$ cat config.mk
export PLATFORM = asap7
export DESIGN_NAME = bus_master_if
export DESIGN_NICKNAME = d
export VERILOG_FILES = /design/src/rtl/bus_master_if_pkg.sv /design/src/rtl/bus_master_if.sv
export SDC_FILE = /design/constraint.sdc
export NUM_CORES = 1
export LEC_CHECK = 0
export BUFFER_PORTS_ARGS = -buffer_cell BUFx2_ASAP7_75t_R
export CORE_AREA = 3 3 19 19.2
export CORNER = TC
export DETAILED_ROUTE_END_ITERATION = 6
export DIE_AREA = 0 0 22 22.2
export GPL_TIMING_DRIVEN = 0
export PLACE_DENSITY = 0.51
export SYNTH_ARGS = -nofsm -noshare
export SYNTH_HDL_FRONTEND = slang
export SYNTH_SLANG_ARGS = --single-unit
$ cat constraint.sdc
# times in ps, capacitances in fF
create_clock -name clk -period 600 [get_ports clk]
set_input_delay 90 -clock clk [delete_from_list [all_inputs] [get_ports clk]]
set_output_delay 90 -clock clk [all_outputs]
set_load 1 [all_outputs]
$ cat src/rtl/bus_master_if_pkg.sv
// Shared bus header: bus widths, active-low signal levels, read/write encoding
// and the master-port FSM state encoding.
package bus_master_if_pkg;

    localparam int BUS_ADDR_W = 30;
    localparam int BUS_DATA_W = 32;

    localparam logic READ     = 1'b1;
    localparam logic WRITE    = 1'b0;
    localparam logic ENABLE_  = 1'b0;
    localparam logic DISABLE_ = 1'b1;

    typedef enum logic [1:0] {
        IDLE   = 2'd0,
        REQ    = 2'd1,
        ACCESS = 2'd2,
        WAIT   = 2'd3
    } bus_state_e;

endpackage

$ cat src/rtl/bus_master_if.sv
// CPU-side bus master port: turns a one-cycle pipeline memory request into a
// request/grant/strobe/ready bus transaction and stalls the stage meanwhile.
module bus_master_if
    import bus_master_if_pkg::*;
#(
    parameter int ADDR_W = BUS_ADDR_W,
    parameter int DATA_W = BUS_DATA_W
) (
    input  logic              clk,
    input  logic              reset,
    input  logic [ADDR_W-1:0] cpuAddr,
    input  logic              cpuAs_,
    input  logic              cpuRW,
    input  logic [DATA_W-1:0] cpuWrData,
    input  logic              stall,
    input  logic              flush,
    output logic [DATA_W-1:0] cpuRdData,
    output logic              cpuBusy,
    output logic              busReq_,
    input  logic              busGrnt_,
    output logic [ADDR_W-1:0] busAddr,
    output logic              busAs_,
    output logic              busRW,
    output logic [DATA_W-1:0] busWrData,
    input  logic [DATA_W-1:0] busRdData,
    input  logic              busRdy_
);

    bus_state_e        state, state_nxt;
    logic [DATA_W-1:0] rd_buf, rd_buf_nxt;
    logic [ADDR_W-1:0] addr_nxt;
    logic [DATA_W-1:0] wr_data_nxt;
    logic              rw_nxt, req_nxt, as_nxt;

    // NOTE: every signal written here gets a default first, so no path through
    // the case statement can leave one unassigned and infer a latch.
    always_comb begin
        state_nxt   = state;
        rd_buf_nxt  = rd_buf;
        addr_nxt    = busAddr;
        wr_data_nxt = busWrData;
        rw_nxt      = busRW;
        req_nxt     = busReq_;
        as_nxt      = busAs_;
        cpuBusy     = 1'b0;
        cpuRdData   = rd_buf;

        case (state)
            IDLE: begin
                if (cpuAs_ == ENABLE_ && !flush) begin
                    addr_nxt    = cpuAddr;
                    rw_nxt      = cpuRW;
                    wr_data_nxt = cpuWrData;
                    req_nxt     = ENABLE_;
                    state_nxt   = REQ;
                    cpuBusy     = 1'b1;
                end
            end
            REQ: begin
                cpuBusy = 1'b1;
                // Flush wins over a same-cycle grant: nothing has reached the bus yet.
                if (flush) begin
                    req_nxt   = DISABLE_;
                    state_nxt = IDLE;
                end else if (busGrnt_ == ENABLE_) begin
                    as_nxt    = ENABLE_;
                    state_nxt = ACCESS;
                end
            end
            ACCESS: begin
                as_nxt = DISABLE_;
                if (busRdy_ == ENABLE_) begin
                    req_nxt   = DISABLE_;
                    cpuRdData = busRdData;
                    if (busRW == READ) begin
                        rd_buf_nxt = busRdData;
                    end
                    state_nxt = stall ? WAIT : IDLE;
                end else begin
                    cpuBusy = 1'b1;
                end
            end
            WAIT: begin
                if (!stall) begin
                    state_nxt = IDLE;
                end
            end
            default: state_nxt = IDLE;
        endcase
    end

    // NOTE: sequential state uses non-blocking assignments so every register
    // samples the pre-edge values regardless of statement order.
    always_ff @(posedge clk or posedge reset) begin
        if (reset) begin
            state     <= IDLE;
            busReq_   <= DISABLE_;
            busAs_    <= DISABLE_;
            busRW     <= READ;
            busAddr   <= '0;
            busWrData <= '0;
            rd_buf    <= '0;
        end else begin
            state     <= state_nxt;
            busReq_   <= req_nxt;
            busAs_    <= as_nxt;
            busRW     <= rw_nxt;
            busAddr   <= addr_nxt;
            busWrData <= wr_data_nxt;
            rd_buf    <= rd_buf_nxt;
        end
    end

endmodule
Word level (Yosys, flattened, before mapping)
Cells that the tools add are included.
{"block": "op_classes", "n_eq_ne": 10, "mux": 19, "bitwise_logic": 2, "reduce_logical": 10}
{"op": "two-way mux 32 bit", "n": 2}
{"op": "two-way mux 2 bit", "n": 6}
{"op": "inequality test 2 bit (second input constant)", "n": 6}
{"op": "case mux 2 bit (4 select lines)", "n": 1}
{"op": "AND reduction 4 bit", "n": 2}
{"op": "two-way mux 1 bit", "n": 7}
{"op": "case mux 1 bit (3 select lines)", "n": 2}
{"op": "AND reduction 3 bit", "n": 2}
{"op": "equality test 2 bit (second input constant)", "n": 2}
{"op": "inequality test 3 bit (second input constant)", "n": 1}
{"op": "nonzero test 3 bit", "n": 1}
{"op": "equality test 2 x 1 -> 1 bit (second input constant)", "n": 1}
{"op": "zero test 2 bit", "n": 1}
{"op": "inverter 1 bit", "n": 2}
{"op": "case mux 1 bit (2 select lines)", "n": 1}
{"op": "AND reduction 2 bit", "n": 1}
{"op": "nonzero test 2 bit", "n": 1}
{"op": "logical AND 1 bit", "n": 1}
{"op": "zero test 1 bit", "n": 1}
{"block": "totals", "ff_bits": 99, "input_bits": 102, "output_inout_bits": 98, "wordCells": 48}

Depth between registers and ports, before layout
Gate-level depths: netlist (run 1).
{"block": "depth", "depth_word": 4, "ltp_mapped": 6, "mapped_depth_nobuf": 3}

Least setup slack after synthesis (run 1)
No wires, ideal clock.
{"block": "synth_timing", "path_type": "input port to output port", "startpoint": "input busRdy_", "endpoint": "output cpuRdData[23]", "arrival_ps": 204.7, "t_required_ps": 510.0, "path_slack_ps": 305.3, "stages": 4, "n_path_buf": 2, "path_cell_list": "BUFx2 > BUFx2 > OR4x1 > OA21x2"}
{"block": "synth_between", "elab_chain_len": 2}
{"item": "start, declared", "line": "bus_master_if.sv:26", "text": "input logic busRdy_"}
{"item": "two-way mux 32 bit", "line": "bus_master_if.sv:72", "text": "if (busRdy_ == ENABLE_) begin"}
{"item": "two-way mux 32 bit", "line": "bus_master_if.sv:48", "text": "case (state)"}
{"item": "end, declared", "line": "bus_master_if.sv:17", "text": "output logic [DATA_W-1:0] cpuRdData,"}
No other way between the ends.

Final worst setup path (run 1)
{"block": "layout_timing", "startpoint": "register state[1]", "endpoint": "output cpuRdData[24]"}
{"block": "layout_between", "elab_chain_len": 2}
{"item": "start, declared", "line": "bus_master_if.sv:29", "text": "bus_state_e state, state_nxt;"}
{"item": "start signal, assigned", "line": "bus_master_if.sv:104", "text": "state <= state_nxt;"}
{"item": "equality test 2 bit", "line": "bus_master_if.sv:48"}
{"item": "two-way mux 32 bit", "line": "bus_master_if.sv:48"}
No other way between the ends.

==> flow_metrics.env, run 1 <==
export IMPL_portBuffers=199
export IMPL_synth_common_cells="OA21x2 (129), INVx1 (100), DFFASRHQNx1 (99)"
export IMPL_synth_comb_area_leader="compound AO/OA/AOI/OAI gates"
export IMPL_synthXorXnorAreaFrac_pct=0
export IMPL_synth_fa_ha_area_share_pct=0
export IMPL_finalHoldViolCount=0
export IMPL_power_density_nw_per_um2=10800
export IMPL_grt_util_all_layers_pct=6.00
export IMPL_grt_pass1_wl_um=3570
export IMPL_ctsHoldBuffers=0
export IMPL_r2r_start="busRW"
export IMPL_antennaDiodeCount=0
export IMPL_syn_inst=529
export IMPL_ios=200
export IMPL_path_cells="BUFx6f > INVx3 > AND3x4 > BUFx2 > OA21x2 > BUFx2"
export IMPL_crit_path_start="state[1]"
export IMPL_overflow=0
export IMPL_p_leak_uw=0.0710
export IMPL_vias=6210
export IMPL_ir_drop_v=0.00311
export IMPL_arrival_ps=293
export IMPL_viasPerCell=6.46
export IMPL_synth_compound_area_share_pct=18.7
export IMPL_cts_setup_buffers=0
export IMPL_synth_top_area_cell="DFFASRHQNx1"
export IMPL_max_freq_mhz=2610
export IMPL_setup_ws_ps=217
export IMPL_cts_made_buffers=9
export IMPL_drtIter0Drc=120
export IMPL_netlist_top_cells_area="DFFASRHQNx1 (50%), OA21x2 (18%), OR3x1 (7.3%)"
export IMPL_die_w_um=22
export IMPL_nNetsFinal=941
export IMPL_setup_violations=0
export IMPL_slowest_stage="DFFASRHQNx1"
export IMPL_core_sq_um=254
export IMPL_ys_seq_area_share_pct=49.9
export IMPL_grt_pass1_vias=5679
export IMPL_synth_avg_cell_area_sq_um=0.142
export IMPL_grt_start_max_net_pins=37
export IMPL_area_growth_pct=33.3
export IMPL_synth_cell_types=27
export IMPL_clockBufferDepth=2
export IMPL_finalWirelength_um=2500
export IMPL_ff2ff_path_depth=4
export IMPL_initial_core_util_pct=29.6
export IMPL_worst_slew_pin_slew_ps=103
export IMPL_cpPeakStageDelay_ps=65
export IMPL_final_cells=962
export IMPL_drive_gt1_share_pct=48.7
export IMPL_worst_path_max_fanout=10
export IMPL_hpwlAfterDp_um=1990
export IMPL_synth_top_cell_area_share_pct=49.9
export IMPL_maxSlewHeadroom_pct=67.9
export IMPL_cap_viol_max_count=0
export IMPL_final_antenna_net_count=0
export IMPL_syn_cell_area_sq_um=75.2
export IMPL_cts_sinks=99
export IMPL_r2r_end="rd_buf[16]"
export IMPL_ys_ff_latch=99
export IMPL_final_util_pct=39.5
export IMPL_r2r_slack_ps=368
export IMPL_period_share_pct=63.9
export IMPL_rsz0062_at_grt="false"
export IMPL_drc=0
export IMPL_postCtsResizedCells=0
export IMPL_synth_ff_type="DFFASRHQNx1"
export IMPL_crit_end="cpuRdData[24]"
export IMPL_wl_per_cell_um=2.60
export IMPL_async_reset_ff_share_pct=100
export IMPL_dr_pass1_iters=4
export IMPL_place_gp_congestion=0.521
export IMPL_synth_simple_gate_area_share_pct=18.3
export IMPL_yosys_warnings=1
export IMPL_fin_setup_tns_ps=0
export IMPL_clk_latency_ps=68
export IMPL_place_inst=946
export IMPL_rows=59
export IMPL_die_h_um=22.2
export IMPL_ctsRootBufferMaster="BUFx4"
export IMPL_cp_start_kind="flip-flop"
export IMPL_slew_viol_final=0
export IMPL_path_clk_slew_ps=32
export IMPL_status="complete, no violations"
export IMPL_min_period_ps=383
export IMPL_crit_top_cell="BUFx2"
export IMPL_p_total_uw=1090
export IMPL_skew_ps=5.47
export IMPL_htreeDepth=3
export IMPL_synth_most_common_cell="OA21x2"
export IMPL_required_ps=510
export IMPL_critPathKind="reg2out"
export IMPL_die_area_sq_um=488
export IMPL_post_place_ws_ps=240
export IMPL_endpoint_kind="output pin"
export IMPL_cts_tree="built"
export IMPL_hold_path_class="in2async"
flip-flops by register name, summed over array words and instances (netlist names):
signal     count
state          2
busRW          1
busWrData     32
busReq_        1
busAddr       30
busAs_         1
rd_buf        32
report_power, final:
| part | total (uW) | switching [uW] | internal [uW] |
|---|---|---|---|
| Sequential | 376 | 29.8 | 346 |
| Clock | 116 | 74.8 | 41.4 |
| Combinational | 594 | 282 | 312 |
| Total | 1090 | 387 | 699 |
worst max-delay path: cells and delay by family, from the launching register on:
kind | cells | cell delay [ps]
buffers and inverters | 4 | 97
AO/OA/AOI/OAI | 1 | 29
AND/OR/NAND/NOR | 1 | 32
flip-flops | 1 | 65
stage by stage:
stage / area (sq um) / hold WS [ps]
floorplan: 79.5 / 69.3
global placement: 97.4 / 71.6
detailed placement: 98.2 / 71.6
CTS: 100 / 35.7
global route: 100 / 34.8
finish: 100 / 36.9
placed cells by master (no fill, tap or decap), drive strengths merged, types with 2 or more instances in the layout:
cell       Yosys  final
BUF           52    263
OR2            3      3
OA21         129    129
TIEHI          1     99
OR5           32     32
NOR2           2      2
INV          103    108
OR3           63     63
OR4           32     32
DFFASRHQN     99     99
AND4           2      2
AO21           5      5
AND3           2      2
logic make-up (layout without fill, tap and decap cells):
logic type / after synthesis / count (layout)
buffers and inverters: 155 / 372
AOI/OAI and AO/OA: 137 / 137
and+or+nand+nor: 137 / 137
DFF: 99 / 99
other: 1 / 99
how the worst min path moves through the flow:
stage / to / cells past startpoint / startpoint / slack, ps
6_report: busWrData[6] / 2 / reset / 37
5_1_grt: busWrData[7] / 2 / reset / 35
4_1_cts: busWrData[4] / 2 / reset / 36
3_5_place_dp: busWrData[6] / 2 / busWrData[6] / 72
3_3_place_gp: busWrData[22] / 2 / busWrData[22] / 72
2_1_floorplan: busAs_ / 2 / busAs_ / 69
layer usage:
| metal | share of wire [%] | track usage, % | wire [um] |
|---|---|---|---|
| M7 | 0 | 0 | 0 |
| M6 | 0 | 0 | 0 |
| M5 | 8.4 | 3.12 | 209 |
| M4 | 15 | 4.02 | 376 |
| M3 | 37 | 9.58 | 935 |
| M2 | 39 | 13.2 | 980 |
area by class of cell:
cell class                      instances  area (sq um)
Timing Repair Buffer                  201          15.3
Tap cell                              118          3.44
Fill cell                            1414           154
Tie cell                               99          4.33
Buffer                                 52          5.22
Clock buffer                           10          1.12
Clock inverter                          6         0.875
Multi-Input combinational cell        274          27.8
Sequential cell                        99          37.5
Inverter                              103          4.61
(Power assumes the default switching activity.)
==> run 2, diff against run 1 <==
- clock period: 600 -> 380 ps (I/O delays scaled with it)
==> run 2 against run 1 <==
Sequential power up 58%. Power up 57%. Register-to-register slack worse by 220 ps. Clock skew down 1.1 ps. Combinational power up 57%. Non-clock buffer count up 1.
==> flow_metrics.env, run 2 (same netlist as run 1, synthesis figures left out) <==
export IMPL_status="complete, no violations"
export IMPL_portBuffers=199
export IMPL_post_place_ws_ps=88.8
export IMPL_max_freq_mhz=2850
export IMPL_final_common_cell="BUFx2"
export IMPL_area_growth_pct=33.6
export IMPL_cts_tree="built"
export IMPL_fin_setup_tns_ps=0
export IMPL_arrival_ps=294
export IMPL_die_w_um=22
export IMPL_dr_wl_m4_um=412
export IMPL_drive_gt1_share_pct=48.8
export IMPL_clockBufferDepth=2
export IMPL_rows=59
export IMPL_hpwlAfterDp_um=1980
export IMPL_wl_per_cell_um=2.57
export IMPL_min_period_ps=351
export IMPL_htreeDepth=3
export IMPL_grt_pass1_wl_um=3570
export IMPL_ir_drop_v=0.00511
export IMPL_die_area_sq_um=488
export IMPL_required_ps=323
export IMPL_p_leak_uw=0.0710
export IMPL_endpoint_kind="output pin"
export IMPL_finalHoldViolCount=0
export IMPL_drc=0
export IMPL_die_h_um=22.2
export IMPL_worst_path_max_fanout=10
export IMPL_initial_core_util_pct=29.6
export IMPL_final_cell_area_sq_um=100
export IMPL_most_common_layout_cells="BUFx2 (224), OA21x2 (129), INVx1 (99), DFFASRHQNx1 (99), TIEHIx1 (99)"
export IMPL_skew_ps=4.38
export IMPL_finalWirelength_um=2480
export IMPL_rsz0062_at_grt="false"
export IMPL_antennaDiodeCount=0
export IMPL_grt_pass1_vias=5556
export IMPL_critPathKind="reg2out"
export IMPL_placed_area_sq_um=98.3
export IMPL_power_density_nw_per_um2=16900
export IMPL_vias=6153
export IMPL_cap_viol_max_count=0
export IMPL_worst_slew_pin_slew_ps=71.6
export IMPL_hold_path_class="in2async"
export IMPL_period_share_pct=92.4
export IMPL_place_gp_congestion=0.522
export IMPL_setup_violations=0
export IMPL_final_antenna_net_count=0
export IMPL_cp_start_kind="flip-flop"
export IMPL_nNetsFinal=942
export IMPL_grt_start_max_net_pins=44
export IMPL_p_total_uw=1700
export IMPL_setup_ws_ps=28.9
export IMPL_ios=200
export IMPL_core_sq_um=254
export IMPL_maxSlewHeadroom_pct=77.6
export IMPL_ctsRootBufferMaster="BUFx4"
export IMPL_cts_made_buffers=9
export IMPL_overflow=0
export IMPL_wl_m2_um=935
export IMPL_slew_viol_final=0
export IMPL_cts_sinks=99
export IMPL_grt_util_all_layers_pct=5.97
export IMPL_drtIter0Drc=119
export IMPL_route_m3_wl_um=936
export IMPL_clk_latency_ps=67
export IMPL_viasPerCell=6.39
export IMPL_reg_largest_list="busWrData: 32 flops, rd_buf: 32 flops, busAddr: 30 flops"
export IMPL_hold_ws_ps=9.15
export IMPL_dr_pass1_iters=3
export IMPL_path_clk_slew_ps=35
[run 2: where the power goes]
group / switching, uW / total (uW) / internal [uW]
combinational: 442 / 934 / 493
clock: 118 / 173 / 54.5
sequential: 46.5 / 593 / 546
total: 607 / 1700 / 1090
[run 2: layout make-up]
type	count	area, sq um
sequential	99	37.5
fill	1361	153
tie	99	4.33
tap	118	3.44
buffer	52	5.22
clock inverter	7	1.12
timing repair buffer	202	15.5
clock buffer	9	0.919
inverter	103	4.61
multi-input combinational	274	27.8
[run 2: metal layers]
layer,track usage [%],vias to the layer above
M5,2.82,4
M1,-,2325
M4,4.86,103
M7,0,-
M6,0,0
M3,9.56,374
M2,12.6,3347
[run 2: worst max-delay path: stages, from the launching register on]
cell	delay [ps]
DFFASRHQNx1	64
BUFx6f	25
INVx3	11
BUFx6f	22
BUFx6f	24
OR4x1	39
OA21x2	19
BUFx2	20
[run 2: what timing repair did]
action                    in CTS  in global routing
setup buffers                  0                  0
hold buffers                   1                  0
hold endpoints to repair      15                  0
gates resized for setup        0                  0
[run 2: worst paths after layout]
check / start / end / slack, ps / cells past startpoint
setup reg to reg: busRW / rd_buf[2] / 149 / 4
min in group clk: cpuAddr[7] / busAddr[7] / 22 / 3
hold reg to reg: busAddr[10] / busAddr[10] / 70 / 2
hold / removal: reset / busWrData[28] / 9 / 3
setup / recovery: state[0] / cpuRdData[25] / 29 / 7
max in group asynchronous: reset / busReq_ / 270 / 4
[run 2: per-stage QoR]
step	utilization, %	std cells
5_1_grt	39.6	963
6_report	39.6	963
3_5_place_dp	38.7	946
3_3_place_gp	38.4	944
4_1_cts	39.6	963
2_1_floorplan	-	627
==> run 3, diff against run 2 <==
==> constraint.sdc (replaced) <==
# times in ps, capacitances in fF
create_clock -name clk -period 380 [get_ports clk]
set_input_delay 19 -clock clk [delete_from_list [all_inputs] [get_ports clk]]
set_output_delay 19 -clock clk [all_outputs]
set_load 1 [all_outputs]
==> run 3 against run 2 <==
Final cell count rose by 12%. Flip-flop and latch count did not move. Critical endpoint unchanged. Combinational power rose by 2.8%. Global-route usage rose by 0.13 points. First-iteration DRC count rose by 17%. Critical path type unchanged. Non-clock buffer count rose by 116.
==> flow_metrics.env, run 3 (same netlist as run 1, synthesis figures left out) <==
export IMPL_status="complete, no violations"
export IMPL_vias=6692
export IMPL_ctsRootBufferMaster="BUFx4"
export IMPL_ctsHoldBuffers=84
export IMPL_overflow=0
export IMPL_placed_area_sq_um=98.3
export IMPL_clk_latency_ps=67
export IMPL_path_clk_slew_ps=31
export IMPL_r2r_slack_ps=149
export IMPL_cts_made_buffers=9
export IMPL_grt_start_max_net_pins=44
export IMPL_finalHoldViolCount=0
export IMPL_most_common_layout_cells="BUFx2 (340), OA21x2 (129), INVx1 (99), DFFASRHQNx1 (99), TIEHIx1 (99)"
export IMPL_grt_pass1_vias=6019
export IMPL_place_gp_congestion=0.522
export IMPL_cts_sinks=99
export IMPL_wl_per_cell_um=2.37
export IMPL_arrival_ps=295
export IMPL_period_share_pct=82.6
export IMPL_final_cell_area_sq_um=109
export IMPL_die_area_sq_um=488
export IMPL_max_freq_mhz=3190
export IMPL_r2r_start="busRW"
export IMPL_cp_start_kind="flip-flop"
export IMPL_cts_tree="built"
export IMPL_hold_path_class="in2reg"
export IMPL_worst_path_max_fanout=10
export IMPL_die_h_um=22.2
export IMPL_p_leak_uw=0.0790
export IMPL_drc=0
export IMPL_dr_pass1_iters=3
export IMPL_hpwlAfterDp_um=1980
export IMPL_fin_setup_tns_ps=0
export IMPL_path_delay_family="buffers and inverters"
export IMPL_portBuffers=199
export IMPL_min_period_ps=314
export IMPL_antennaDiodeCount=0
export IMPL_maxSlewHeadroom_pct=78.7
export IMPL_p_total_uw=1730
export IMPL_final_common_cell="BUFx2"
export IMPL_critPathKind="reg2out"
export IMPL_worst_slew_pin_slew_ps=68.2
export IMPL_grt_util_all_layers_pct=6.10
export IMPL_final_antenna_net_count=0
export IMPL_initial_core_util_pct=29.6
export IMPL_route_m3_wl_um=1030
export IMPL_cpPeakStageDelay_ps=64
export IMPL_drtIter0Drc=139
export IMPL_postCtsResizedCells=0
export IMPL_rows=59
export IMPL_finalWirelength_um=2560
export IMPL_viasPerCell=6.20
export IMPL_endpoint_kind="output pin"
export IMPL_dr_wl_m4_um=384
export IMPL_power_density_nw_per_um2=15900
export IMPL_cap_viol_max_count=0
export IMPL_hp_start="busRdData[14]"
export IMPL_nNetsFinal=1058
export IMPL_reg_largest_list="busWrData: 32 flops, rd_buf: 32 flops, busAddr: 30 flops"
export IMPL_crit_path_start="state[0]"
export IMPL_setup_violations=0
export IMPL_crit_top_cell="BUFx6f"
export IMPL_path_cells="BUFx6f > INVx3 > BUFx6f > BUFx6f > OR4x1 > OA21x2 > BUFx2"
export IMPL_crit_buf_inv=5
export IMPL_required_ps=361
export IMPL_slew_viol_final=0
export IMPL_htreeDepth=3
export IMPL_slowest_stage="DFFASRHQNx1"
export IMPL_rsz0062_at_grt="false"
export IMPL_clockBufferDepth=2
export IMPL_grt_pass1_wl_um=3680
export IMPL_ios=200
export IMPL_area_growth_pct=44.8
export IMPL_hold_ws_ps=3.51
export IMPL_skew_ps=4.51
export IMPL_ir_drop_v=0.00517
export IMPL_core_sq_um=254
export IMPL_cts_setup_buffers=0
export IMPL_drive_gt1_share_pct=54.9
export IMPL_wl_m2_um=984
export IMPL_die_w_um=22
-- run 3: area by class of cell --
| cell class | instances | area, sq um |
|---|---|---|
| Buffer | 52 | 5.22 |
| Clock buffer | 9 | 0.919 |
| Clock inverter | 7 | 1.12 |
| Fill cell | 1335 | 145 |
| Inverter | 103 | 4.61 |
| Multi-Input combinational cell | 274 | 27.8 |
| Sequential cell | 99 | 37.5 |
| Tap cell | 118 | 3.44 |
| Tie cell | 99 | 4.33 |
| Timing Repair Buffer | 318 | 23.9 |
-- run 3: report_power, final --
| part | leakage [uW] | total, uW | internal, uW | switching, uW |
|---|---|---|---|---|
| logic | 0.0585 | 960 | 509 | 452 |
| clock network | 0.00195 | 173 | 54.5 | 119 |
| registers | 0.0185 | 593 | 546 | 47.0 |
-- run 3: final timing paths --
path / endpoint / cells past startpoint
worst max-delay path: cpuRdData[25] / 7
worst min-delay path: rd_buf[14] / 3
worst max register to register: rd_buf[2] / 4
worst min register to register: busWrData[31] / 2
max in group asynchronous: busReq_ / 5
min in group asynchronous: busAddr[28] / 5
-- run 3: worst register-to-register path, delay by kind of cell, from the launching register on --
family | cells | stage delay [ps]
flops | 1 | 88
simple gates | 1 | 52
buf+inv | 2 | 51
compound gates | 1 | 24
-- run 3: stage by stage --
| step | utilization [%] | setup WS (ps) | std cells |
|---|---|---|---|
| final | 42.9 | 66.3 | 1079 |
| after global routing | 42.9 | 53.4 | 1079 |
| after CTS | 42.0 | 62.4 | 1046 |
| after detailed placement | 38.7 | 143 | 946 |
| after global placement | 38.4 | 84.2 | 944 |
| after floorplan | - | 170 | 627 |
-- run 3: layer usage --
metal,vias to the layer above,share of wire (%),track usage (%)
M6,0,0,0
M4,99,15,4.32
M2,3631,38,13.2
M1,2557,-,-
M5,0,6.1,2.36
M7,-,0,0
M3,405,40,10.4
